## src/rtl/conway_pkg.sv

```systemverilog
// Shared types and constants for the pattern loader: FSM states, pattern_sel
// encodings, the cell-address layout and the built-in pattern lengths.
package conway_pkg;

    typedef enum logic [1:0] {
        FSM_IDLE = 2'd0,
        FSM_LOAD = 2'd1,
        FSM_RUN  = 2'd2,
        FSM_DONE = 2'd3
    } fsm_state_e;

    localparam logic [1:0] S_IDLE = FSM_IDLE;
    localparam logic [1:0] S_LOAD = FSM_LOAD;
    localparam logic [1:0] S_RUN  = FSM_RUN;
    localparam logic [1:0] S_DONE = FSM_DONE;

    typedef enum logic [1:0] {
        SEL_GLIDER  = 2'd0,
        SEL_BLINKER = 2'd1,
        SEL_BLOCK   = 2'd2,
        SEL_EXT     = 2'd3
    } pattern_sel_e;

    typedef struct packed {
        logic [7:0] hi;
        logic [7:0] lo;
    } cell_addr_t;

    localparam int GLIDER_LEN  = 5;
    localparam int BLINKER_LEN = 3;
    localparam int BLOCK_LEN   = 4;
    localparam int EMPTY_LEN   = 0;

    function automatic int pattern_len(input logic [1:0] sel);
        case (sel)
            SEL_GLIDER:  return GLIDER_LEN;
            SEL_BLINKER: return BLINKER_LEN;
            SEL_BLOCK:   return BLOCK_LEN;
            default:     return EMPTY_LEN;
        endcase
    endfunction

endpackage

```

## src/rtl/pattern_loader_if.sv

```systemverilog
// Host-side bus of the pattern loader; the ext_* streaming signals exist only
// when PATTERN_LOADER_EXT_EN is defined.
interface pattern_loader_if #(
    parameter int GEN_W = 8
);
    logic             start;
    logic             abort;
    logic [1:0]       pattern_sel;
    logic [GEN_W-1:0] gen_limit;
    logic             next_gen;
    logic             state;
    logic [15:0]      addr;
    logic             addr_valid;
    logic             busy;
    logic             done;
    logic [GEN_W-1:0] gen_count;
`ifdef PATTERN_LOADER_EXT_EN
    logic             ext_valid;
    logic [15:0]      ext_addr;
    logic             ext_last;
    logic             ext_ready;

    modport slave (
        input  start, abort, pattern_sel, gen_limit, next_gen,
        input  ext_valid, ext_addr, ext_last,
        output state, addr, addr_valid, busy, done, gen_count, ext_ready
    );

    modport master (
        output start, abort, pattern_sel, gen_limit, next_gen,
        output ext_valid, ext_addr, ext_last,
        input  state, addr, addr_valid, busy, done, gen_count, ext_ready
    );
`else
    modport slave (
        input  start, abort, pattern_sel, gen_limit, next_gen,
        output state, addr, addr_valid, busy, done, gen_count
    );

    modport master (
        output start, abort, pattern_sel, gen_limit, next_gen,
        input  state, addr, addr_valid, busy, done, gen_count
    );
`endif
endinterface

```

## src/rtl/pattern_rom.sv

```systemverilog
// Combinational lookup of built-in pattern cells: (sel, index) -> (addr, last).
module pattern_rom
    import conway_pkg::*;
#(
    parameter int MAX_CELLS = 8,
    localparam int IDX_W = (MAX_CELLS > 1) ? $clog2(MAX_CELLS) : 1
) (
    input  logic [1:0]       sel,
    input  logic [IDX_W-1:0] index,
    output cell_addr_t       addr,
    output logic             last
);

    int len;

    always_comb begin
        addr = '0;
        len  = pattern_len(sel);
        case (sel)
            SEL_GLIDER: begin
                case (int'(index))
                    0:       addr = 16'h02ff;
                    1:       addr = 16'h01fd;
                    2:       addr = 16'h02fd;
                    3:       addr = 16'h03fd;
                    4:       addr = 16'h03fe;
                    default: addr = '0;
                endcase
            end
            SEL_BLINKER: begin
                case (int'(index))
                    0:       addr = 16'h0110;
                    1:       addr = 16'h0111;
                    2:       addr = 16'h0112;
                    default: addr = '0;
                endcase
            end
            SEL_BLOCK: begin
                case (int'(index))
                    0:       addr = 16'h0808;
                    1:       addr = 16'h0809;
                    2:       addr = 16'h0908;
                    3:       addr = 16'h0909;
                    default: addr = '0;
                endcase
            end
            default: addr = '0;
        endcase
        // An empty pattern reports last on index 0 so LOAD lasts one cycle.
        last = (len == 0) || (int'(index) == len - 1);
    end

endmodule

```

## src/rtl/pattern_loader.sv

```systemverilog
// Loads a Game-of-Life seed pattern one cell per cycle, then counts engine
// generations. Define PATTERN_LOADER_EXT_EN to stream pattern_sel=3 from ext_*.
module pattern_loader
    import conway_pkg::*;
#(
    parameter int GEN_W     = 8,
    parameter int MAX_CELLS = 8,
    localparam int IDX_W = (MAX_CELLS > 1) ? $clog2(MAX_CELLS) : 1
) (
    input logic             clk,
    input logic             rst,
    pattern_loader_if.slave bus
);

    logic [1:0]       fsm_q;
    logic [1:0]       sel_q;
    logic [GEN_W-1:0] limit_q;
    logic [GEN_W-1:0] count_q;
    logic [GEN_W-1:0] count_inc;
    logic [IDX_W-1:0] idx_q;
    logic             next_gen_q;
    logic             gen_rise;

    cell_addr_t rom_addr;
    logic       rom_last;
    cell_addr_t cell_addr;
    logic       cell_valid;
    logic       load_end;
    logic       in_load;

    pattern_rom #(.MAX_CELLS(MAX_CELLS)) u_rom (
        .sel   (sel_q),
        .index (idx_q),
        .addr  (rom_addr),
        .last  (rom_last)
    );

`ifdef PATTERN_LOADER_EXT_EN
    logic ext_ready;
    assign bus.ext_ready = ext_ready;
`endif

    always_comb begin
        in_load    = (fsm_q == S_LOAD);
        cell_valid = in_load && (sel_q != SEL_EXT);
        cell_addr  = rom_addr;
        load_end   = in_load && rom_last;
`ifdef PATTERN_LOADER_EXT_EN
        ext_ready = in_load && (sel_q == SEL_EXT);
        if (sel_q == SEL_EXT) begin
            cell_valid = bus.ext_valid && ext_ready;
            cell_addr  = bus.ext_addr;
            load_end   = cell_valid && bus.ext_last;
        end
`endif
    end

    assign gen_rise  = bus.next_gen && !next_gen_q;
    assign count_inc = count_q + 1'b1;

    assign bus.addr       = cell_valid ? cell_addr : 16'h0000;
    assign bus.addr_valid = cell_valid;
    assign bus.state      = (fsm_q == S_RUN);
    assign bus.busy       = (fsm_q == S_LOAD) || (fsm_q == S_RUN);
    assign bus.done       = (fsm_q == S_DONE);
    assign bus.gen_count  = count_q;

    // Abort wins over everything; gen_count is only cleared by an accepted start.
    always_ff @(posedge clk or negedge rst) begin
        if (!rst) begin
            fsm_q      <= S_IDLE;
            sel_q      <= '0;
            limit_q    <= '0;
            count_q    <= '0;
            idx_q      <= '0;
            next_gen_q <= 1'b0;
        end else begin
            next_gen_q <= bus.next_gen;
            if (bus.abort) begin
                fsm_q <= S_IDLE;
            end else begin
                case (fsm_q)
                    S_IDLE, S_DONE: begin
                        if (bus.start) begin
                            sel_q   <= bus.pattern_sel;
                            limit_q <= bus.gen_limit;
                            count_q <= '0;
                            idx_q   <= '0;
                            fsm_q   <= S_LOAD;
                        end
                    end
                    S_LOAD: begin
                        if (load_end) begin
                            fsm_q <= S_RUN;
                        end else if (cell_valid) begin
                            idx_q <= idx_q + 1'b1;
                        end
                    end
                    S_RUN: begin
                        if (gen_rise) begin
                            count_q <= count_inc;
                            if ((limit_q != '0) && (count_inc == limit_q)) begin
                                fsm_q <= S_DONE;
                            end
                        end
                    end
                    default: fsm_q <= S_IDLE;
                endcase
            end
        end
    end

endmodule

```

## src/flat_wrapper.sv

```systemverilog
// flat-port wrapper written by rule: the top's interface ports become plain ports
module pattern_loader_flat import conway_pkg::*;
#(
    parameter int GEN_W     = 8,
    parameter int MAX_CELLS = 8,
    localparam int IDX_W = (MAX_CELLS > 1) ? $clog2(MAX_CELLS) : 1
)
  (clk, rst, bus_start, bus_abort, bus_pattern_sel, bus_gen_limit, bus_next_gen, bus_state, bus_addr, bus_addr_valid, bus_busy, bus_done, bus_gen_count);
  pattern_loader_if #(.GEN_W(GEN_W)) bus_i ();
  input logic clk;
  input logic rst;
  input wire logic [$bits(bus_i.start)-1:0] bus_start;
  input wire logic [$bits(bus_i.abort)-1:0] bus_abort;
  input wire logic [$bits(bus_i.pattern_sel)-1:0] bus_pattern_sel;
  input wire logic [$bits(bus_i.gen_limit)-1:0] bus_gen_limit;
  input wire logic [$bits(bus_i.next_gen)-1:0] bus_next_gen;
  output wire logic [$bits(bus_i.state)-1:0] bus_state;
  output wire logic [$bits(bus_i.addr)-1:0] bus_addr;
  output wire logic [$bits(bus_i.addr_valid)-1:0] bus_addr_valid;
  output wire logic [$bits(bus_i.busy)-1:0] bus_busy;
  output wire logic [$bits(bus_i.done)-1:0] bus_done;
  output wire logic [$bits(bus_i.gen_count)-1:0] bus_gen_count;
  assign bus_i.start = bus_start;
  assign bus_i.abort = bus_abort;
  assign bus_i.pattern_sel = bus_pattern_sel;
  assign bus_i.gen_limit = bus_gen_limit;
  assign bus_i.next_gen = bus_next_gen;
  assign bus_state = bus_i.state;
  assign bus_addr = bus_i.addr;
  assign bus_addr_valid = bus_i.addr_valid;
  assign bus_busy = bus_i.busy;
  assign bus_done = bus_i.done;
  assign bus_gen_count = bus_i.gen_count;
  pattern_loader #(.GEN_W(GEN_W), .MAX_CELLS(MAX_CELLS)) u_core (.clk(clk), .rst(rst), .bus(bus_i));
endmodule
```

## config.mk

```make
export PLATFORM = ihp-sg13g2
export DESIGN_NAME = pattern_loader_flat
export DESIGN_NICKNAME = d
export VERILOG_FILES = /design/src/rtl/conway_pkg.sv /design/src/rtl/pattern_loader_if.sv /design/src/rtl/pattern_rom.sv /design/src/rtl/pattern_loader.sv /design/src/flat_wrapper.sv
export SDC_FILE = /design/constraint.sdc
export NUM_CORES = 1
export LEC_CHECK = 0
export BUFFER_PORTS_ARGS = -buffer_cell sg13g2_buf_4
export CAP_MARGIN = 20
export CORE_AREA = 18 18 89 92
export CTS_CLUSTER_SIZE = 5
export DETAILED_ROUTE_END_ITERATION = 6
export DIE_AREA = 0 0 107 110
export GPL_TIMING_DRIVEN = 0
export PLACE_DENSITY = 0.86
export RECOVER_POWER = 25
export SLEW_MARGIN = 20
export SYNTH_ARGS = -nofsm -noshare
export SYNTH_HDL_FRONTEND = slang
export SYNTH_SLANG_ARGS = --single-unit
```

## constraint.sdc

```tcl
create_clock -name clk -period 3.3 [get_ports clk]
set_input_delay 0.165 -clock clk [delete_from_list [all_inputs] [get_ports clk]]
set_output_delay 0.165 -clock clk [all_outputs]
set_load 0.1 [all_outputs]
```

**Yosys cells after proc, flatten, opt, wreduce, memory -nomap -nowiden**

Index checks and enable logic that the tools add are counted.

- Input bits: 15
- Flip-flop bits (word level): 24
- Output and inout port bits: 28
- Word-level logic and storage cells: 68

- Reductions and logical operators: 19
- Eq/ne operators: 20
- Bitwise operators: 1
- Add/sub/neg operators: 3
- Muxes and demuxes: 19

Operator list:

| kind | count |
|---|---|
| $pmux 10 s5 | 1 |
| $pmux 12 s4 | 1 |
| $pmux 16 s3 | 1 |
| $eq 4x32->1 | 1 |
| $logic_not 32->1 | 1 |
| $sub 32x2->32 const B | 1 |
| $pmux 9 s3 | 1 |
| $mux 16 | 1 |
| $mux 8 | 2 |
| $pmux 8 s2 | 1 |
| $mux 2 | 5 |
| $mux 3 | 3 |
| $ne 3x2->1 const B | 3 |
| $pmux 3 s3 | 1 |
| $add 8x1->8 const B | 1 |
| $eq 8x8->1 | 1 |
| $reduce_and 4->1 | 2 |
| $reduce_bool 8->1 | 1 |
| $eq 2x2->1 const B | 3 |
| $eq 3x2->1 const B | 2 |
| $ne 2x2->1 const B | 3 |
| $pmux 2 s3 | 1 |
| $pmux 3 s2 | 1 |
| $reduce_and 5->1 | 1 |
| other kinds (15) | 23 |

**Longest topological paths before layout**

Gate-level depths: netlist of run 1.

- Depth after elaboration: 9
- Gate-level depth with buffers: 9

**Hierarchy**

From an unflattened synthesis of run 1, not the netlist that was laid out.

- Cell total of the unflattened synthesis: 225
- Area, all modules: 3,294.7 um^2

By module, submodules not included:

| module | area each (um^2) | times used | cells an instance | seq. area each (um^2) |
|---|---|---|---|---|
| pattern_loader | 2,799.5 | 1 | 176 | 1,175.7 |
| pattern_rom | 495.3 | 1 | 49 | 0.0 |

**Least setup slack after synthesis of run 1**

OpenSTA, ideal clock, no wires.

- Path kind: register to output
- Start: register u_core.fsm_q[0]
- End: output port bus_addr[9]
- Stages on the path, launching flop included: 4
- Path buffers: 0
- Path slack: 1.338 ns
- Arrival time: 1.797 ns
- Cells stage by stage: dfrbpq_1 nor2b_2 nand2_1 nor4_1

- Word-level cells in the longest chain between the ends: 3

RTL lines:

| item | line | RTL |
|---|---|---|
| start, declared | pattern_loader.sv:15 | `logic [1:0] fsm_q;` |
| start signal, assigned | pattern_loader.sv:71 | `fsm_q <= S_IDLE;` |
| start signal, assigned | pattern_loader.sv:80 | `fsm_q <= S_IDLE;` |
| start signal, assigned | pattern_loader.sv:89 | `fsm_q <= S_LOAD;` |
| $eq 2x1->1 | pattern_loader.sv:44 | `in_load = (fsm_q == S_LOAD);` |
| $logic_and 1x1->1 | pattern_loader.sv:45 | `cell_valid = in_load && (sel_q != SEL_EXT);` |
| $mux 16 | pattern_loader.sv:61 | `assign bus.addr = cell_valid ? cell_addr : 16'h0000;` |
| end, declared | flat_wrapper.sv:18 | `output wire logic [$bits(bus_i.addr)-1:0] bus_addr;` |

No other way between the ends.

**Final worst setup path of run 1**

- Start: register u_core.fsm_q[0]
- End: register u_core.sel_q[0]

- Word-level cells in the longest chain between the ends: 3
- Elaborated cells on any way between the ends: 4

RTL lines:

| item | line | RTL |
|---|---|---|
| $eq 2x2->1 / $logic_not 2->1 (equally long branches) | pattern_loader.sv:82 | `case (fsm_q)` |
| $reduce_or 2->1 * | pattern_loader.sv:82 |  |
| $reduce_and 3->1 (no source line) * | -- |  |
| end signal, assigned | pattern_loader.sv:85 | `sel_q <= bus.pattern_sel;` |
| end, declared | pattern_loader.sv:16 | `logic [1:0] sel_q;` |

Every way passes the cells marked *; elsewhere a longest branch is shown, timed or not.
A chain may end at the register's enable or synchronous reset.

==> metrics, run 1 <==
status finished clean; GRT Overall Usage 0.0697; CP Capture Type flip-flop; worst skew pair latency 0.19 ns; # setup viols final 0; share of layout cells above drive strength 1 0.218; # fillers 262; Layout Skew 0.00167 ns; placer's final routability congestion estimate 0.482; worst hold stages 3; Antenna diodes 0; Avg WL per Cell 23.5 um; max-fanout violation count 0; min Tclk post-route 1.47 ns; htree depth 2; initial antenna violation count 0; DR pass1 iterations 4; Routed Antenna Nets 0; pin count of the biggest net entering global routing 9; VDD IR max 0.00290 V; drt total wl 5.62 mm; Synth area leader dfrbpq_1; synthesized area per cell 15.4 um^2; critical path startpoint category flip-flop; fin cells 239; clock sinks 24; Synth top area share 0.410; R2R Setup Slk 1.83 ns; WP data required 3.38 ns; crit path DAT 1.54 ns; Worst Path Max Fanout 8; area delta synth->final 23.5%; vias in the first global route 1480; Slew Limit Fails 0; Final Cycle Share 0.445; Max-Cap Viols 0; routed vias 1464; leakage 116 nW; reg-to-reg endpoint u_core.sel_q[0]$_DFFE_PN0P_; Synth area leaders dfrbpq_1 (41%), mux2_1 (7.6%), o21ai_1 (5.4%); Final Util 0.700; highest clock rate 0.681 GHz; placed instance area 3490 um^2; Tot Pwr 1.03 mW; grt total ovfl 0; Commonest cells post-synth dfrbpq_1 (24), o21ai_1 (17), mux2_1 (12); hold endpoint u_core.limit_q[1]$_DFFE_PN0P_; core area 5070 um^2; final hold violations 0; mapped cell area 2870 um^2; final instance area 3550 um^2; I/O pins 43; relative slew slack 0.833; Clock Tree Root buf_4; tap cells 0; dpl cells 234; die footprint 11800 um^2; DRC 0; Seq cells post-synth 24; post-synth cell types 33; final net count 256; TritonCTS clock tree done; total CTS buffers 5; CTS Buffer Depth 2; first-pass GRT wire length 9.12 mm; pwr/cell area 290 nW/um^2; YS warnings 1; Setup Fix Bufs, Post-CTS 0; RSZ-0062 raised after global routing false; # hold bufs at CTS 0; Die Y 110 um; via/cell ratio 6.13; Mapped Cells 186; width of the die 107 um; Worst Hold Class in2reg; Seq/Total Area, Yosys 0.410; Tightest Pin Transition 0.418 ns; FF-to-FF path depth 9; Port-buffer cells 37; # rows 19; Initial Util 0.566; top_reg_cell synth dfrbpq_1; worst hold start bus_gen_limit[1]; setup TNS 0 ns; hpwl dp 4.52 mm; dominant cell by count in the synthesized netlist dfrbpq_1; Setup CP Type reg2reg; Reg-to-Reg Start u_core.fsm_q[0]$_DFFE_PN0P_; Worst-path clk slew 0.04 ns; 1st-iter DRT viols 85; CTS resizes 0
-- state kept, by name, indices dropped and copies added, names as in the netlist --
signal	count
u_core.bus.gen_count	8
u_core.sel_q	2
u_core.next_gen_q	1
u_core.fsm_q	2
u_core.idx_q	3
u_core.limit_q	8
-- cells by family after synthesis --
group / synth area share
AOI/OAI and AO/OA: 0.156
xor gates and xnor gates: 0.0303
buffers and inverters: 0.0834
DFF: 0.410
muxes: 0.0759
other: 0.00253
and+or+nand+nor: 0.242
-- worst max-delay path: stages, from the launching register on --
cell      delay [ns]
dfrbpq_1        0.25
inv_2           0.09
nand2_2         0.11
inv_2           0.08
nor2_1          0.12
and2_1          0.12
buf_2           0.10
buf_8           0.09
buf_1           0.18
mux2_1          0.21
-- cells in the final DEF, fill, tap and decap left out, types with 5 or more instances in the layout --
cell	n
mux2_1	12
tielo	5
nor3_1	11
nand2_1	11
nand2b_1	7
nor2_1	11
a21oi_1	8
inv_1	10
o21ai_1	17
xnor2_1	6
buf_4	39
a21o_1	10
dfrbpq_1	24
nor2b_1	5
buf_1	18
-- routing by layer --
layer   global-route usage  share of wire  routed length (um)
Metal3               0.107           0.42                2340
Metal2               0.178           0.56                3160
Metal5                   0        0.00089                   5
Metal4                   0          0.021                 116
-- power breakdown --
part           switching (mW)  internal, mW
Combinational           0.239         0.147
Clock                  0.0618        0.0559
Sequential             0.0502         0.475
-- area by class of cell --
cell class                 count  area (um^2)  area share
timing repair buffer          44          573       0.162
sequential                    24         1180       0.332
multi-input combinational    133         1450       0.408
clock buffer                   5         72.6      0.0205
buffer                        15          163      0.0461
tie                            5         36.3      0.0102
inverter                      13         76.2      0.0215
-- metrics by stage --
stage | setup WS [ns] | hold WS (ns)
2_1_floorplan | 1.34 | 0.197
3_3_place_gp | 2.07 | 0.260
3_5_place_dp | 1.83 | 0.262
4_1_cts | 1.80 | 0.0535
5_1_grt | 1.68 | 0.125
6_report | 1.83 | 0.127
-- worst max-delay path by stage --
| stage | from | endpoint | slack, ns | depth (start not counted) |
|---|---|---|---|---|
| global route | u_core.fsm_q[0]$_DFFE_PN0P_ | u_core.sel_q[0]$_DFFE_PN0P_ | 1.68 | 9 |
| finish | u_core.fsm_q[0]$_DFFE_PN0P_ | u_core.sel_q[0]$_DFFE_PN0P_ | 1.83 | 9 |
| global placement | u_core.fsm_q[0]$_DFFE_PN0P_ | u_core.sel_q[0]$_DFFE_PN0P_ | 2.07 | 8 |
| floorplan | u_core.fsm_q[0]$_DFFE_PN0P_ | bus_addr[9] | 1.34 | 3 |
| CTS | u_core.fsm_q[0]$_DFFE_PN0P_ | u_core.sel_q[0]$_DFFE_PN0P_ | 1.80 | 9 |
| detailed placement | u_core.fsm_q[0]$_DFFE_PN0P_ | u_core.sel_q[0]$_DFFE_PN0P_ | 1.83 | 9 |
No activity file was read; power rests on OpenSTA's default activity.
==> run 2: changes to the inputs <==
--- a/config.mk
+++ b/config.mk
@@ -7,12 +7,12 @@
 export LEC_CHECK = 0
 export BUFFER_PORTS_ARGS = -buffer_cell sg13g2_buf_4
 export CAP_MARGIN = 20
-export CORE_AREA = 18 18 89 92
+export CORE_AREA = 18 18 96 99
 export CTS_CLUSTER_SIZE = 5
 export DETAILED_ROUTE_END_ITERATION = 6
-export DIE_AREA = 0 0 107 110
+export DIE_AREA = 0 0 114 117
 export GPL_TIMING_DRIVEN = 0
-export PLACE_DENSITY = 0.86
+export PLACE_DENSITY = 0.76
 export RECOVER_POWER = 25
 export SLEW_MARGIN = 20
 export SYNTH_ARGS = -nofsm -noshare
==> constraint.sdc (replaced) <==
create_clock -name clk -period 1.3 [get_ports clk]
set_input_delay 0.065 -clock clk [delete_from_list [all_inputs] [get_ports clk]]
set_output_delay 0.065 -clock clk [all_outputs]
set_load 0.1 [all_outputs]
==> run 2 against run 1 <==
Effect of this change: combinational power increased to 2.7 times the previous value; register-to-register slack worse by 1.7 ns; sequential share of layout area down 1.5 points; first-iteration DRC count increased by 13%; cell area increased by 5.8%; hold slack worse by 0.10 ns; maximum frequency grew 22%; critical path depth fell by 2; global-route usage is 1.1 points lower.
==> metrics, run 2 (synthesized netlist as in run 1, its figures left out) <==
Final Cycle Share 0.923 (+0.478); Worst-path clk slew 0.05 ns (about the same); # rows 21 (+2); Clock Tree Root buf_4; Layout Skew 0.00663 ns (+0.00496 ns); Max-Cap Viols 0 (unchanged); worst path cell trace buf_16, nor2b_2, a21o_1, a221oi_1, buf_4, nand4_1, a22oi_1; relative slew slack 0.913 (+0.0796); Avg WL per Cell 21.7 um (-7.6%); Die Y 117 um (+6.4%); Final Util 0.608 (-0.0917); Initial Util 0.465 (-0.101); min Tclk post-route 1.20 ns (-0.268 ns); status finished clean; Antenna diodes 0 (unchanged); Slew Limit Fails 0 (unchanged); worst skew pair latency 0.20 ns (about the same); tap cells 0 (unchanged); Port-buffer cells 37 (unchanged); WP data required 1.36 ns (-2.02 ns); total CTS buffers 5 (unchanged); most frequent cells in the layout buf_4 (41), buf_1 (19), o21ai_1 (17), dfrbpq_1 (17), mux2_1 (12); Tot Pwr 2.71 mW (+160%); 1st-iter DRT viols 96 (+13%); area delta synth->final 30.7%; Worst Path Max Fanout 8 (unchanged); width of the die 114 um (+6.5%); pwr/cell area 722 nW/um^2 (+150%); Routed Antenna Nets 0 (unchanged); initial antenna violation count 0 (unchanged); CP Capture Type flip-flop; I/O pins 43 (unchanged); leakage 176 nW (+52%); Worst Hold Class in2reg; core area 6170 um^2 (+22%); routed vias 1403 (-4.2%); GRT Overall Usage 0.0590 (-0.0107); RSZ-0062 raised after global routing false; htree depth 2 (unchanged); via/cell ratio 5.66 (-7.6%); Setup CP Type reg2reg; max-fanout violation count 0 (unchanged); DRC 0 (unchanged); highest clock rate 0.833 GHz (+22%); final net count 262 (+2.3%); CP max stage delay 0.21 ns (-0.04 ns); grt total ovfl 0 (unchanged); DR pass1 iterations 4 (unchanged); # setup viols final 0 (unchanged); first-pass GRT wire length 8.81 mm (-3.4%); pin count of the biggest net entering global routing 9 (unchanged); commonest non-fill, non-tap cell in the layout buf_4; CTS Buffer Depth 2 (unchanged); critical path startpoint category flip-flop; slowest CP cell dfrbpq_2; VDD IR max 0.0129 V (+350%); drt total wl 5.39 mm (-4.1%); share of layout cells above drive strength 1 0.298 (+0.0808); placer's final routability congestion estimate 0.506 (+5.1%); Tightest Pin Transition 0.219 ns (-0.199 ns); hpwl dp 4.31 mm (-4.6%); # fillers 339 (+29%); final hold violations 0 (unchanged); die footprint 13300 um^2 (+13%); TritonCTS clock tree done; clock sinks 24 (unchanged); vias in the first global route 1440 (-2.7%); crit path DAT 1.26 ns (-0.28 ns)
run 2: changes by cell type in the layout (fill, tap and decap cells not counted), moves of 2 or more:
| cell | previous run | this run |
|---|---|---|
| nand2_2 | 1 | 3 |
| dfrbpq_1 | 24 | 17 |
| buf_2 | 3 | 5 |
| dfrbpq_2 | 0 | 7 |
| nor2_1 | 11 | 9 |
| nand2_1 | 11 | 9 |
| buf_4 | 39 | 41 |
| nor2_2 | 0 | 2 |
run 2: final timing paths:
check	cells past startpoint	slack, ns	from	end
worst max-delay path	7	0.10	u_core.idx_q[1]$_DFFE_PN0P_	u_core.idx_q[2]$_DFFE_PN0P_
worst min-delay path	3	0.03	bus_pattern_sel[1]	u_core.sel_q[1]$_DFFE_PN0P_
worst max register to register	7	0.10	u_core.idx_q[1]$_DFFE_PN0P_	u_core.idx_q[2]$_DFFE_PN0P_
worst min register to register	2	0.34	u_core.limit_q[1]$_DFFE_PN0P_	u_core.limit_q[1]$_DFFE_PN0P_
max in group asynchronous	3	0.73	rst	u_core.limit_q[6]$_DFFE_PN0P_
min in group asynchronous	3	0.44	rst	u_core.bus.gen_count[4]$_DFFE_PN0P_
run 2: metal layers:
layer	part of all wire	wire, um	GRT usage	vias to the layer above
Metal5	0	0	0	-
Metal4	0.016	86	0	0
Metal3	0.43	2320	0.0925	22
Metal2	0.55	2990	0.149	597
Metal1	-	-	-	784
run 2: final cells by class:
cell class | count | area [um^2] | share of cell area
Multi-Input combinational cell | 133 | 1490 | 0.396
Sequential cell | 24 | 1190 | 0.317
Timing Repair Buffer | 51 | 719 | 0.191
Buffer | 14 | 151 | 0.0401
Clock buffer | 8 | 94.3 | 0.0251
Inverter | 13 | 78.0 | 0.0208
Tie cell | 5 | 36.3 | 0.00967
run 2: metrics by stage:
step	cells	cell area, um^2	TNS, ns	setup slack [ns]	hold WS, ns
3_3_place_gp	227	3470	0	0.0867	0.160
4_1_cts	247	3680	0	0.00683	0.0187
6_report	248	3750	0	0.100	0.0255
5_1_grt	248	3750	0	0.00686	0.0145
3_5_place_dp	236	3540	-0.579	-0.114	0.160
2_1_floorplan	190	2940	-0.219	-0.219	0.0972
run 2: power by group:
| group | internal [mW] | total [mW] | switching, mW |
|---|---|---|---|
| logic | 0.417 | 1.03 | 0.616 |
| registers | 1.22 | 1.34 | 0.129 |
| clock network | 0.168 | 0.333 | 0.165 |
run 2: repair_timing:
item | 4_1_cts | 5_1_grt
setup buffers | 2 | 2
resized for setup | 5 | 13
pin swaps | 0 | 2
hold buffers | 1 | 0
endpoints found under the setup margin | 9 | 17
endpoints found under the hold margin | 1 | 0
run 2: critical path, delay by kind of cell (launching register included):
kind / cells / cell delay (ns)
buf+inv: 2 / 0.26
flops: 1 / 0.21
compound gates: 3 / 0.38
simple gates: 2 / 0.21
